`src/rtl/game_sequencer_pkg.sv`:
```
// Shared state encoding and default intro timings for the runner's game director.
package game_pkg;

  typedef enum logic [2:0] {
    RESET     = 3'd0,
    COUNTDOWN = 3'd1,
    LOGO_FADE = 3'd2,
    SLIDE     = 3'd3,
    PLAY      = 3'd4,
    GAME_OVER = 3'd5,
    PAUSE     = 3'd6
  } game_state_t;

  localparam int DEF_COUNT_INIT = 5;
  localparam int DEF_FADE_STEP  = 30;
  localparam int DEF_FADE_END   = 640;
  localparam int DEF_SLIDE_INIT = 180;
  localparam int DEF_SLIDE_STEP = 20;
  localparam int DEF_SLIDE_END  = 50;

  // A lane fires its spawner when all three of its random bits are set.
  function automatic logic lane_rand_hit(input logic [2:0] bits);
    return &bits;
  endfunction

endpackage

```
`src/rtl/game_sequencer_btn_edge.sv`:
```
// Rising-edge detector that only looks at its button once per frame tick.
module btn_edge (
  input  logic clk,
  input  logic rst,
  input  logic frame_tick,
  input  logic btn,
  output logic rise
);

  logic btn_prev;

  always_ff @(posedge clk or posedge rst) begin
    if (rst) begin
      btn_prev <= 1'b0;
    end else if (frame_tick) begin
      btn_prev <= btn;
    end
  end

  assign rise = frame_tick & btn & ~btn_prev;

endmodule

```
`src/rtl/game_sequencer.sv`:
```
// Frame-paced game director: intro sequence, lane tracking, spawn gating and scoring.
// Optional pause in PLAY is compiled in when GAME_SEQ_PAUSE_EN is defined.
module game_sequencer
  import game_pkg::*;
#(
  parameter int LANES      = 3,
  parameter int WIDTH      = 12,
  parameter int COUNT_INIT = DEF_COUNT_INIT,
  parameter int FADE_STEP  = DEF_FADE_STEP,
  parameter int FADE_END   = DEF_FADE_END,
  parameter int SLIDE_INIT = DEF_SLIDE_INIT,
  parameter int SLIDE_STEP = DEF_SLIDE_STEP,
  parameter int SLIDE_END  = DEF_SLIDE_END,
  parameter int LANE_PITCH = 100,
  parameter int LIVES      = 3,
  parameter int SCORE_W    = 16
) (
  input  logic                         clk,
  input  logic                         rst,
  input  logic                         frame_tick,
  input  logic                         btn_left,
  input  logic                         btn_right,
  input  logic                         btn_start,
  input  logic [3*LANES-1:0]           rand_in,
  input  logic [LANES-1:0]             coin_arrive,
  input  logic [LANES-1:0]             hazard_arrive,
  output logic [WIDTH-1:0]             logo_voffset,
  output logic [WIDTH-1:0]             head_hoffset,
  output logic [WIDTH-1:0]             head_voffset,
  output logic [LANES-1:0]             coin_spawn,
  output logic [LANES-1:0]             hazard_spawn,
  output logic                         coin_flip,
  output logic [2:0]                   state_o,
  output logic [SCORE_W-1:0]           score,
  output logic [$clog2(LIVES+1)-1:0]   lives
);

  localparam int LANE_W  = (LANES > 1) ? $clog2(LANES) : 1;
  localparam int LIVES_W = $clog2(LIVES + 1);
  localparam int CNT_W   = (COUNT_INIT > 0) ? $clog2(COUNT_INIT + 1) : 1;
  localparam int CENTER  = (LANES - 1) / 2;

  game_state_t             state, state_next;
  logic [LANE_W-1:0]       lane;
  logic [CNT_W-1:0]        frame_cnt;
  logic [LANES-1:0]        coin_prev;
  logic [LANES-1:0]        lane_hit;
  logic                    left_rise, right_rise, start_rise;
  logic                    fade_active, slide_active;
  logic                    hazard_hit, coin_hit, play_tick;
  logic signed [WIDTH-1:0] hoff_calc;

  btn_edge u_left  (.clk(clk), .rst(rst), .frame_tick(frame_tick), .btn(btn_left),  .rise(left_rise));
  btn_edge u_right (.clk(clk), .rst(rst), .frame_tick(frame_tick), .btn(btn_right), .rise(right_rise));
  btn_edge u_start (.clk(clk), .rst(rst), .frame_tick(frame_tick), .btn(btn_start), .rise(start_rise));

  assign fade_active  = logo_voffset < WIDTH'(FADE_END);
  assign slide_active = head_voffset > WIDTH'(SLIDE_END);
  // A hazard in the player's lane beats a coin arriving in the same cycle.
  assign hazard_hit   = (state == PLAY) && hazard_arrive[lane];
  assign coin_hit     = (state == PLAY) && coin_arrive[lane] && !hazard_arrive[lane];
  assign play_tick    = frame_tick && (state == PLAY) && (state_next == PLAY);
  assign hoff_calc    = WIDTH'((int'(lane) - CENTER) * LANE_PITCH);
  assign state_o      = state;

  always_comb begin
    lane_hit = '0;
    for (int i = 0; i < LANES; i++) begin
      lane_hit[i] = lane_rand_hit(rand_in[3*i +: 3]);
    end
  end

  always_ff @(posedge clk or posedge rst) begin
    if (rst) begin
      state <= RESET;
    end else begin
      state <= state_next;
    end
  end

  // Losing the last life ends the game on the hit itself, not on the next tick.
  always_comb begin
    state_next = state;
    case (state)
      RESET:     if (frame_tick) state_next = COUNTDOWN;
      COUNTDOWN: if (frame_tick && frame_cnt == '0) state_next = LOGO_FADE;
      LOGO_FADE: if (frame_tick && !fade_active) state_next = SLIDE;
      SLIDE:     if (frame_tick && !slide_active) state_next = PLAY;
      PLAY: begin
        if (hazard_hit && lives == LIVES_W'(1)) begin
          state_next = GAME_OVER;
`ifdef GAME_SEQ_PAUSE_EN
        end else if (start_rise) begin
          state_next = PAUSE;
`endif
        end
      end
      GAME_OVER: if (start_rise) state_next = RESET;
`ifdef GAME_SEQ_PAUSE_EN
      PAUSE:     if (start_rise) state_next = PLAY;
`endif
      default:   state_next = RESET;
    endcase
  end

  always_ff @(posedge clk or posedge rst) begin
    if (rst) begin
      logo_voffset <= '0;
      head_voffset <= WIDTH'(SLIDE_INIT);
      head_hoffset <= '0;
      lane         <= LANE_W'(CENTER);
      frame_cnt    <= '0;
      coin_spawn   <= '0;
      hazard_spawn <= '0;
      coin_prev    <= '0;
      coin_flip    <= 1'b0;
      score        <= '0;
      lives        <= LIVES_W'(LIVES);
    end else begin
      coin_spawn   <= '0;
      hazard_spawn <= '0;
      head_hoffset <= hoff_calc;
      if (frame_tick) begin
        case (state)
          RESET: begin
            logo_voffset <= '0;
            head_voffset <= WIDTH'(SLIDE_INIT);
            lane         <= LANE_W'(CENTER);
            frame_cnt    <= CNT_W'(COUNT_INIT);
            coin_prev    <= '0;
            coin_flip    <= 1'b0;
            score        <= '0;
            lives        <= LIVES_W'(LIVES);
          end
          COUNTDOWN: if (frame_cnt != '0) frame_cnt <= frame_cnt - CNT_W'(1);
          LOGO_FADE: if (fade_active) logo_voffset <= logo_voffset + WIDTH'(FADE_STEP);
          SLIDE:     if (slide_active) head_voffset <= head_voffset - WIDTH'(SLIDE_STEP);
          default: ;
        endcase
      end
      // A tick that leaves PLAY (game over or pause) neither spawns nor moves the lane.
      if (play_tick) begin
        if (left_rise && !right_rise && lane != '0) begin
          lane <= lane - LANE_W'(1);
        end else if (right_rise && !left_rise && lane != LANE_W'(LANES - 1)) begin
          lane <= lane + LANE_W'(1);
        end
        coin_spawn   <= lane_hit;
        hazard_spawn <= lane_hit & ~coin_prev;
        coin_prev    <= lane_hit;
        coin_flip    <= rand_in[0];
      end
      if (hazard_hit) begin
        lives <= lives - LIVES_W'(1);
      end else if (coin_hit && score != '1) begin
        score <= score + SCORE_W'(1);
      end
    end
  end

endmodule
```
`config.mk`:
```
export PLATFORM = ihp-sg13g2
export DESIGN_NAME = game_sequencer
export DESIGN_NICKNAME = d
export VERILOG_FILES = /design/src/rtl/game_sequencer_pkg.sv /design/src/rtl/game_sequencer_btn_edge.sv /design/src/rtl/game_sequencer.sv
export SDC_FILE = /design/constraint.sdc
export NUM_CORES = 1
export LEC_CHECK = 0
export BUFFER_PORTS_ARGS = -buffer_cell sg13g2_buf_2
export CAP_MARGIN = 30
export CORE_MARGIN = 24
export CORE_UTILIZATION = 40
export DETAILED_ROUTE_END_ITERATION = 10
export GPL_TIMING_DRIVEN = 0
export PLACE_DENSITY_LB_ADDON = 0.05
export SLEW_MARGIN = 5
export SYNTH_ARGS = -nofsm -noshare
export SYNTH_HDL_FRONTEND = slang
export SYNTH_SLANG_ARGS = --single-unit
export TNS_END_PERCENT = 10
```
`constraint.sdc`:
```
create_clock -name clk -period 1.9 [get_ports clk]
set_input_delay 0.285 -clock clk [delete_from_list [all_inputs] [get_ports clk]]
set_output_delay 0.285 -clock clk [all_outputs]
set_load 0.005 [all_outputs]
```
# == Word-level counts from Yosys, hierarchy flattened ==
# Cells that the tools add are included.
# W data, S select, Z words.
# classes
addsub,8
multipliers,1
div,0
magnitude_cmp,3
eq_ne,12
shifts,0
muxes,37
bitwise_logic,11
reduce_logical,38
# ops
cell,n
$mux W16,4
$pmux W12 S2,2
$mux W3,12
$mux W12,2
$pmux W3 S6,1
$reduce_and A3 Y1,6
$add A16 B1 Y16 const B,1
$mux W2,8
$ne A16 B16 Y1 const B,1
$reduce_bool A2 Y1,8
$logic_and A1 B1 Y1,14
$add A12 B5 Y12 const B,1
$gt A12 B6 Y1 const B,1
$lt A12 B10 Y1 const B,1
$sub A12 B5 Y12 const B,1
$eq A3 B3 Y1 const B,3
$mul A3 B6 Y9 const B,1
$ne A2 B2 Y1 const B,4
$and A1 B1 Y1,6
$eq A3 B2 Y1 const B,2
$logic_not A3 Y1,2
$pmux W3 S2,1
$logic_not A1 Y1,5
$mux W1,5
other kinds (13),18
# totals
reg_bits,73
latch_bits,0
ram_bits,0
mem_bits_ro,0
in_bits,21
out_inout_bits,64
elab_cells,125
memories,0

# == Logic depth before layout (Yosys ltp) ==
# Gate-level depths: netlist of the first run.
# logic_depth
depth_word,10
depth_mapped,7

# == Modules after synthesis ==
# Synthesis of the first run repeated with hierarchy kept, for this count alone.
# hier_totals
hier_cells,377
area_unflattened_um2,6187.0
# modules_own_cells
module,n_inst,cells_each,area_each_um2
game_sequencer,1,359,5920.3
btn_edge,3,6,88.9

# == Worst setup path before layout of the first run ==
# No wires, ideal clock.
# synth_timing
kind,in2reg
startpoint,input hazard_arrive[0]
endpoint,register score[6]
setup_time_ns,0.118
arrival_time_ns,1.094
t_required_ns,1.782
setup_slack_ns,0.688
stages,6
path_buffers,1
path_cell_list,mux2_1 a22oi_1 and4_1 buf_8 nand4_1 mux2_1
# synth_via
elab_chain_len,7
elab_cells_between_ends,8
# synth_lines
item,line_no,text
"start, declared",game_sequencer.sv:26,"input logic [LANES-1:0] hazard_arrive,"
$bmux W1 S2 *,"game_sequencer.sv:60, game_sequencer.sv:61",
$mux W1 (implied by the code) *,"game_sequencer.sv:60, game_sequencer.sv:61",
$logic_not A1 Y1,game_sequencer.sv:61,assign coin_hit = (state == PLAY) && coin_arrive[lane] && !hazard_arrive[lane];
$logic_and A1 B1 Y1,game_sequencer.sv:61,
$logic_and A1 B1 Y1,game_sequencer.sv:155,end else if (coin_hit && score != '1) begin
$mux W16,game_sequencer.sv:155,
$mux W16 *,game_sequencer.sv:153,if (hazard_hit) begin
"end signal, assigned",game_sequencer.sv:156,score <= score + SCORE_W'(1);
"end, declared",game_sequencer.sv:34,"output logic [SCORE_W-1:0] score,"
# Every way passes the cells marked *; elsewhere a longest branch is shown, timed or not. The select of a mux whose other input is x is not followed.
# A chain may end at the register's enable or synchronous reset.

# == Worst setup path after layout of the first run ==
# layout_timing
startpoint,register lane[1]
endpoint,register lane[1]
# layout_via
elab_chain_len,9
elab_cells_between_ends,19
# layout_lines
item,line_no,text
"start, declared",game_sequencer.sv:44,logic [LANE_W-1:0] lane;
"start signal, assigned",game_sequencer.sv:111,lane <= LANE_W'(CENTER);
"start signal, assigned",game_sequencer.sv:128,lane <= LANE_W'(CENTER);
"start signal, assigned",game_sequencer.sv:144,lane <= lane - LANE_W'(1);
$bmux W1 S2,game_sequencer.sv:60,assign hazard_hit = (state == PLAY) && hazard_arrive[lane];
$mux W1 (implied by the code),game_sequencer.sv:60,
$logic_and A1 B1 Y1,game_sequencer.sv:60,
$logic_and A1 B1 Y1,game_sequencer.sv:90,if (hazard_hit && lives == LIVES_W'(1)) begin
$mux W3,game_sequencer.sv:90,
$pmux W3 S6,game_sequencer.sv:84,case (state)
$eq A3 B3 Y1,game_sequencer.sv:62,assign play_tick = frame_tick && (state == PLAY) && (state_next == PLAY);
$logic_and A1 B1 Y1,game_sequencer.sv:62,
$mux W2 *,game_sequencer.sv:142,if (play_tick) begin
# Marked as above.

==> reports/qor.yml, run 1 <==
pwr:
  leakage_nw: 469.6
  switching_share_pct: 23.54
  powerDensity_nw_per_um2: 538.9
  power.share.clock_pct: 27.0
  max-vdd-ir-drop_mv: 5.369
  combPwrFrac_pct: 18.3
  seqPwrFrac_pct: 54.7
  total_power_mw: 3.986
  switching_power_mw: 0.9384
  p_int_mw: 3.047
setup_path:
  worstSetupPathType: "reg -> reg"
  cp.arrival_ns: 1.79
  ff2ff_path_depth: 9
  start_kind: "flop"
  endpoint_kind: "flop"
  path_max_fanout: 8
  rrSetupSlack_ns: 0.32
  regToRegStartpoint: "lane[1]$_DFF_PP0_"
  r2r_end: "lane[1]$_DFF_PP0_"
  required_ns: 2.11
placed_design:
  hpwl_mm: 10.24
  port_buffers: 79
  place.gp.congestion: 0.5502
min_path:
  hold_depth: 3
  hold_path.class: "in -> reg"
  min_from: "rand_in[6]"
  min_to: "hazard_spawn[2]$_DFF_PP0_"
floorplanning:
  start_util_pct: 42.01
  num_rows: 31
  core_area_sq_um: 14340
  die_w_um: 170.7
  ios: 85
  die_y_um: 170.7
  taps: 0
  die_area_sq_um: 29150
flow_run:
  drv_cap: 0
final_layout:
  num-fill-cells: 850
  layout_common_cells: "83 x buf_2, 65 x dfrbpq_1, 45 x inv_1, 37 x buf_1, 36 x o21ai_1"
  layout.nets: 511
  drive_gt1_share_pct: 21.07
  syn2layout_area_growth_pct: 22.76
  final_common_cell: "buf_2"
  diodes: 0
routing:
  wirelength_mm: 13.02
  drtPass1Iterations: 4
  antenna_left: 0
  drt-initial-drc-count: 182
  post-route-drc-count: 0
  num_vias: 2842
  routedWlPerCell_um: 25.89
  via_per_inst: 5.650
clock_tree:
  cts_buffers: 17
  clkTransAtPathRegs_ns: 0.03
  cts.sinks: 65
  tritoncts: "done"
  cts_setup_buffers: 0
  worstSkewPairLatency_ns: 0.34
  htree_levels: 4
  cts.repair.resized: 0
  postCtsHoldBufs: 0
  cts_root_buf: "buf_4"
  cts_buffer_depth: 2
synth:
  syn_inst: 367
  avgSynthCellArea_sq_um: 16.42
  synthTopCellsByArea: "dfrbpq_1 53%, mux2_1 5.4%, o21ai_1 5.4%"
  synth_area_sq_um: 6026
  yosysWarnings: 1
  synth.largest_area_cell: "dfrbpq_1"
  yosys_register_bits: 65
  ys.flop_type: "dfrbpq_1"
  synth_cell_types: 31
  yosysSeqAreaShare_pct: 52.85
  netlist.area_leader.share_pct: 52.85
grt:
  gr-total-overflow: 0
  antenna_found_initial: 0
  grt_max_degree: 17
  grt_pass1_wl_mm: 20.15
  grt_pass1_vias: 2990
  track_usage_pct: 6.269
sta:
  fin_skew_ns: 0.008812
  setup_viol: 0
  worst_slew_pin_slew_ns: 0.3269
  relSlewSlack_pct: 86.96
  finalSetupTns_ns: 0
  hold_viol_final: 0
  rsz0062_at_grt: "no"
  fin_crit_sh_pct: 83.17
  max_freq_mhz: 632.9
  maxSlewViolCount: 0
  min_period_ns: 1.580
  fanout_violations: 1
status:
  violations: "max-fanout violations"
  status: "finished with violations"
## worst max path at each step
stage / cells after the start / startpoint / slack (ns) / to
2_1_floorplan: 1 / rst / 0.27 / coin_flip$_DFFE_PP0P_
3_3_place_gp: 2 / rst / -0.26 / logo_voffset[4]$_DFFE_PP0P_
3_5_place_dp: 9 / lane[1]$_DFF_PP0_ / 0.31 / lane[1]$_DFF_PP0_
4_1_cts: 9 / lane[1]$_DFF_PP0_ / 0.28 / lane[1]$_DFF_PP0_
5_1_grt: 9 / lane[1]$_DFF_PP0_ / 0.09 / lane[1]$_DFF_PP0_
6_report: 9 / lane[1]$_DFF_PP0_ / 0.32 / lane[1]$_DFF_PP0_
## state kept, by name (all words and copies together) (netlist names)
name,count
frame_cnt,3
coin_prev,3
lives,2
head_voffset,10
head_hoffset,5
hazard_spawn,3
state_o,3
coin_spawn,3
lane,2
u_right.btn_prev,1
u_start.btn_prev,1
score,16
logo_voffset,11
u_left.btn_prev,1
coin_flip,1
## cell usage after synthesis (all sizes together) (7+ instances only)
cell / n
or2: 9
o21ai: 36
mux2: 19
a21oi: 16
and2: 7
a21o: 7
buf: 23
nand4: 8
nand3: 28
inv: 30
nand2: 24
dfrbpq: 65
nor2b: 8
nor3: 15
nor2: 37
nand2b: 7
## stage by stage
step / instances / area, sq um / utilization, % / hold slack [ns] / setup slack [ns]
after floorplan: 371 / 6055 / - / 0.2290 / 0.2695
after global placement: 450 / 6771 / 47.21 / 0.2452 / -0.2647
after detailed placement: 471 / 6924 / 48.27 / 0.1931 / 0.3059
after CTS: 503 / 7397 / 51.58 / 0.1049 / 0.2825
after global routing: 503 / 7397 / 51.58 / 0.1022 / 0.09353
final: 503 / 7397 / 51.58 / 0.1213 / 0.3199
## area by class of cell
class | instances | area (sq um) | area share, %
Sequential cell | 65 | 3184 | 43.05
Clock inverter | 15 | 81.65 | 1.104
Timing Repair Buffer | 100 | 869.1 | 11.75
Tie cell | 5 | 36.29 | 0.4906
Multi-Input combinational cell | 248 | 2466 | 33.33
Buffer | 23 | 205.0 | 2.772
Inverter | 30 | 163.3 | 2.208
Clock buffer | 17 | 391.9 | 5.298
## worst max-delay path, stage by stage, from the launching register on
cell      delay [ns]
dfrbpq_1        0.24
buf_4           0.13
buf_1           0.16
nor2_2          0.05
a22oi_1         0.23
o21ai_1         0.20
buf_2           0.13
buf_1           0.14
o21ai_1         0.12
nand3_1         0.07
## per-layer routing
layer   up-vias  track usage, %  wire (um)
Metal4        0               0         99
Metal5        -               0          0
Metal2     1258           15.93       7224
Metal3       26           9.805       5700
Metal1     1558               -          -
## cells by family (layout without fill, tap and decap cells)
| kind of cell | after synthesis | after routing | share of synthesized area [%] |
|---|---|---|---|
| flops | 65 | 65 | 52.85 |
| compound gates | 62 | 62 | 9.845 |
| other cells | 1 | 5 | 0.1204 |
| simple gates | 163 | 163 | 24.36 |
| mux | 19 | 19 | 5.751 |
| buf+inv | 53 | 185 | 6.113 |
| xor+xnor | 4 | 4 | 0.9636 |
## power by group through the flow
| stage | Combinational (mW) | Sequential (mW) | Clock (mW) |
|---|---|---|---|
| after floorplan | 0.463 | 2.18 | 0 |
| after global placement | 0.691 | 2.20 | 0 |
| after detailed placement | 0.740 | 2.20 | 0 |
| after CTS | 0.742 | 2.18 | 1.10 |
| after global routing | 0.820 | 2.20 | 1.17 |
| final | 0.729 | 2.18 | 1.08 |
No activity file was read; power rests on OpenSTA's default activity.
==> run 2, diff against run 1 <==
- clock period: 1.9 -> 1.6 ns (I/O delays scaled with it)
==> reports/qor.yml, run 2 (synthesized netlist as in run 1, its figures left out) <==
sta:
  rsz0062_at_grt: "no"
  fanout_violations: 1
  setup_viol: 0
  maxSlewViolCount: 0
  worst_slew_pin_slew_ns: 0.3264
  worst_slack_ns: 0.1397
  hold_viol_final: 0
  min_period_ns: 1.460
  max_freq_mhz: 684.8
  relSlewSlack_pct: 86.98
  fin_crit_sh_pct: 91.27
  finalSetupTns_ns: 0
  whs_ns: 0.07614
  fin_skew_ns: 0.008837
grt:
  grt_max_degree: 17
  antenna_found_initial: 0
  track_usage_pct: 6.286
  gr-total-overflow: 0
  grt_pass1_wl_mm: 20.21
  grt_pass1_vias: 2998
pwr:
  max-vdd-ir-drop_mv: 6.748
  total_power_mw: 4.739
  powerDensity_nw_per_um2: 637.5
  leakage_nw: 467.5
placed_design:
  port_buffers: 79
  numPlacedInstances: 471
  place.gp.congestion: 0.5502
  dp_worst_setup_slack_ns: 0.005898
  hpwl_mm: 10.24
clock_tree:
  cts_root_buf: "buf_4"
  worstSkewPairLatency_ns: 0.34
  tritoncts: "done"
  cts_buffers: 17
  cts_buffer_depth: 2
  htree_levels: 4
  postCtsHoldBufs: 0
  cts.sinks: 65
  clkTransAtPathRegs_ns: 0.03
floorplanning:
  ios: 85
  taps: 0
  core_area_sq_um: 14340
  die_y_um: 170.7
  die_w_um: 170.7
  num_rows: 31
  die_area_sq_um: 29150
  start_util_pct: 42.01
final_layout:
  syn2layout_area_growth_pct: 23.37
  layout_common_cells: "85 x buf_2, 65 x dfrbpq_1, 45 x inv_1, 39 x buf_1, 36 x o21ai_1"
  layout.cells.non_filler: 507
  final_common_cell: "buf_2"
  largest_reg_flops: 16
  num-fill-cells: 849
  top_register: "score"
  diodes: 0
  reg_top3: "score: 16 flops, logo_voffset: 11 flops, head_voffset: 10 flops"
  layout.nets: 515
  drive_gt1_share_pct: 21.50
setup_path:
  cp.arrival_ns: 1.68
  regToRegStartpoint: "state_o[2]$_DFF_PP0_"
  worstSetupPathType: "reg -> reg"
  critPathLaunch: "state_o[2]$_DFF_PP0_"
  endpoint_kind: "flop"
  required_ns: 1.81
  start_kind: "flop"
  path_max_fanout: 8
routing:
  drtPass1Iterations: 4
  antenna_left: 0
  wl_metal3_mm: 5.756
  wirelength_mm: 13.08
  routedWlPerCell_um: 25.79
  dr_wl_metal4_um: 113
  num_vias: 2859
  post-route-drc-count: 0
  drt-metal2-wl_mm: 7.204
  via_per_inst: 5.639
  drt-initial-drc-count: 159
status:
  status: "finished with violations"
  violations: "max-fanout violations"
min_path:
  min_from: "rand_in[6]"
  hold_path.class: "in -> reg"
flow_run:
  drv_cap: 0
-- run 2: final cells by class --
| class | count | area, sq um | share of cell area (%) |
|---|---|---|---|
| plain buffers | 23 | 205.0 | 2.758 |
| tie cells | 5 | 36.29 | 0.4882 |
| inverters | 30 | 163.3 | 2.197 |
| multi-input cells | 248 | 2469 | 33.22 |
| clock buffers | 17 | 391.9 | 5.272 |
| clock inverters | 15 | 81.65 | 1.098 |
| repair buffers | 104 | 901.8 | 12.13 |
| flip-flops and latches | 65 | 3184 | 42.84 |
-- run 2: power by group --
part,internal (mW),total [mW],switching [mW]
clock network,0.781,1.28,0.496
registers,2.46,2.59,0.123
logic,0.378,0.873,0.495
-- run 2: critical path: stages (launching register included) --
cell      delay, ns
dfrbpq_1       0.24
nor2_1         0.16
nand2_2        0.15
nor2_2         0.08
buf_1          0.18
buf_1          0.15
buf_1          0.20
nor2_1         0.07
mux2_1         0.11
-- run 2: final timing paths --
check	cells past startpoint	slack, ns	endpoint
setup / recovery	8	0.14	score[13]$_DFF_PP0_
hold / removal	3	0.08	hazard_spawn[2]$_DFF_PP0_
setup reg to reg	8	0.14	score[13]$_DFF_PP0_
hold reg to reg	0	0.20	head_hoffset[2]$_DFF_PP0_
max in group asynchronous	6	0.56	score[13]$_DFF_PP0_
min in group asynchronous	3	0.24	lives[1]$_DFFE_PP1P_
-- run 2: repair_timing --
action / in CTS / in global routing
setup buffers: 3 / 1
endpoints found under the setup margin: 3 / 6
resized for setup: 0 / 2
pin swaps: 1 / 1
-- run 2: metrics by stage --
stage               utilization [%]  instance area (sq um)
floorplan                         -                   6055
global placement              47.21                   6771
detailed placement            48.27                   6924
CTS                           51.74                   7421
global route                  51.83                   7434
finish                        51.83                   7434
-- run 2: routing by layer --
layer / vias up / track usage (%) / share of wire (%)
Metal1: 1567 / - / -
Metal2: 1268 / 15.96 / 55
Metal3: 24 / 9.841 / 44
Metal4: 0 / 0 / 0.86
Metal5: - / 0 / 0
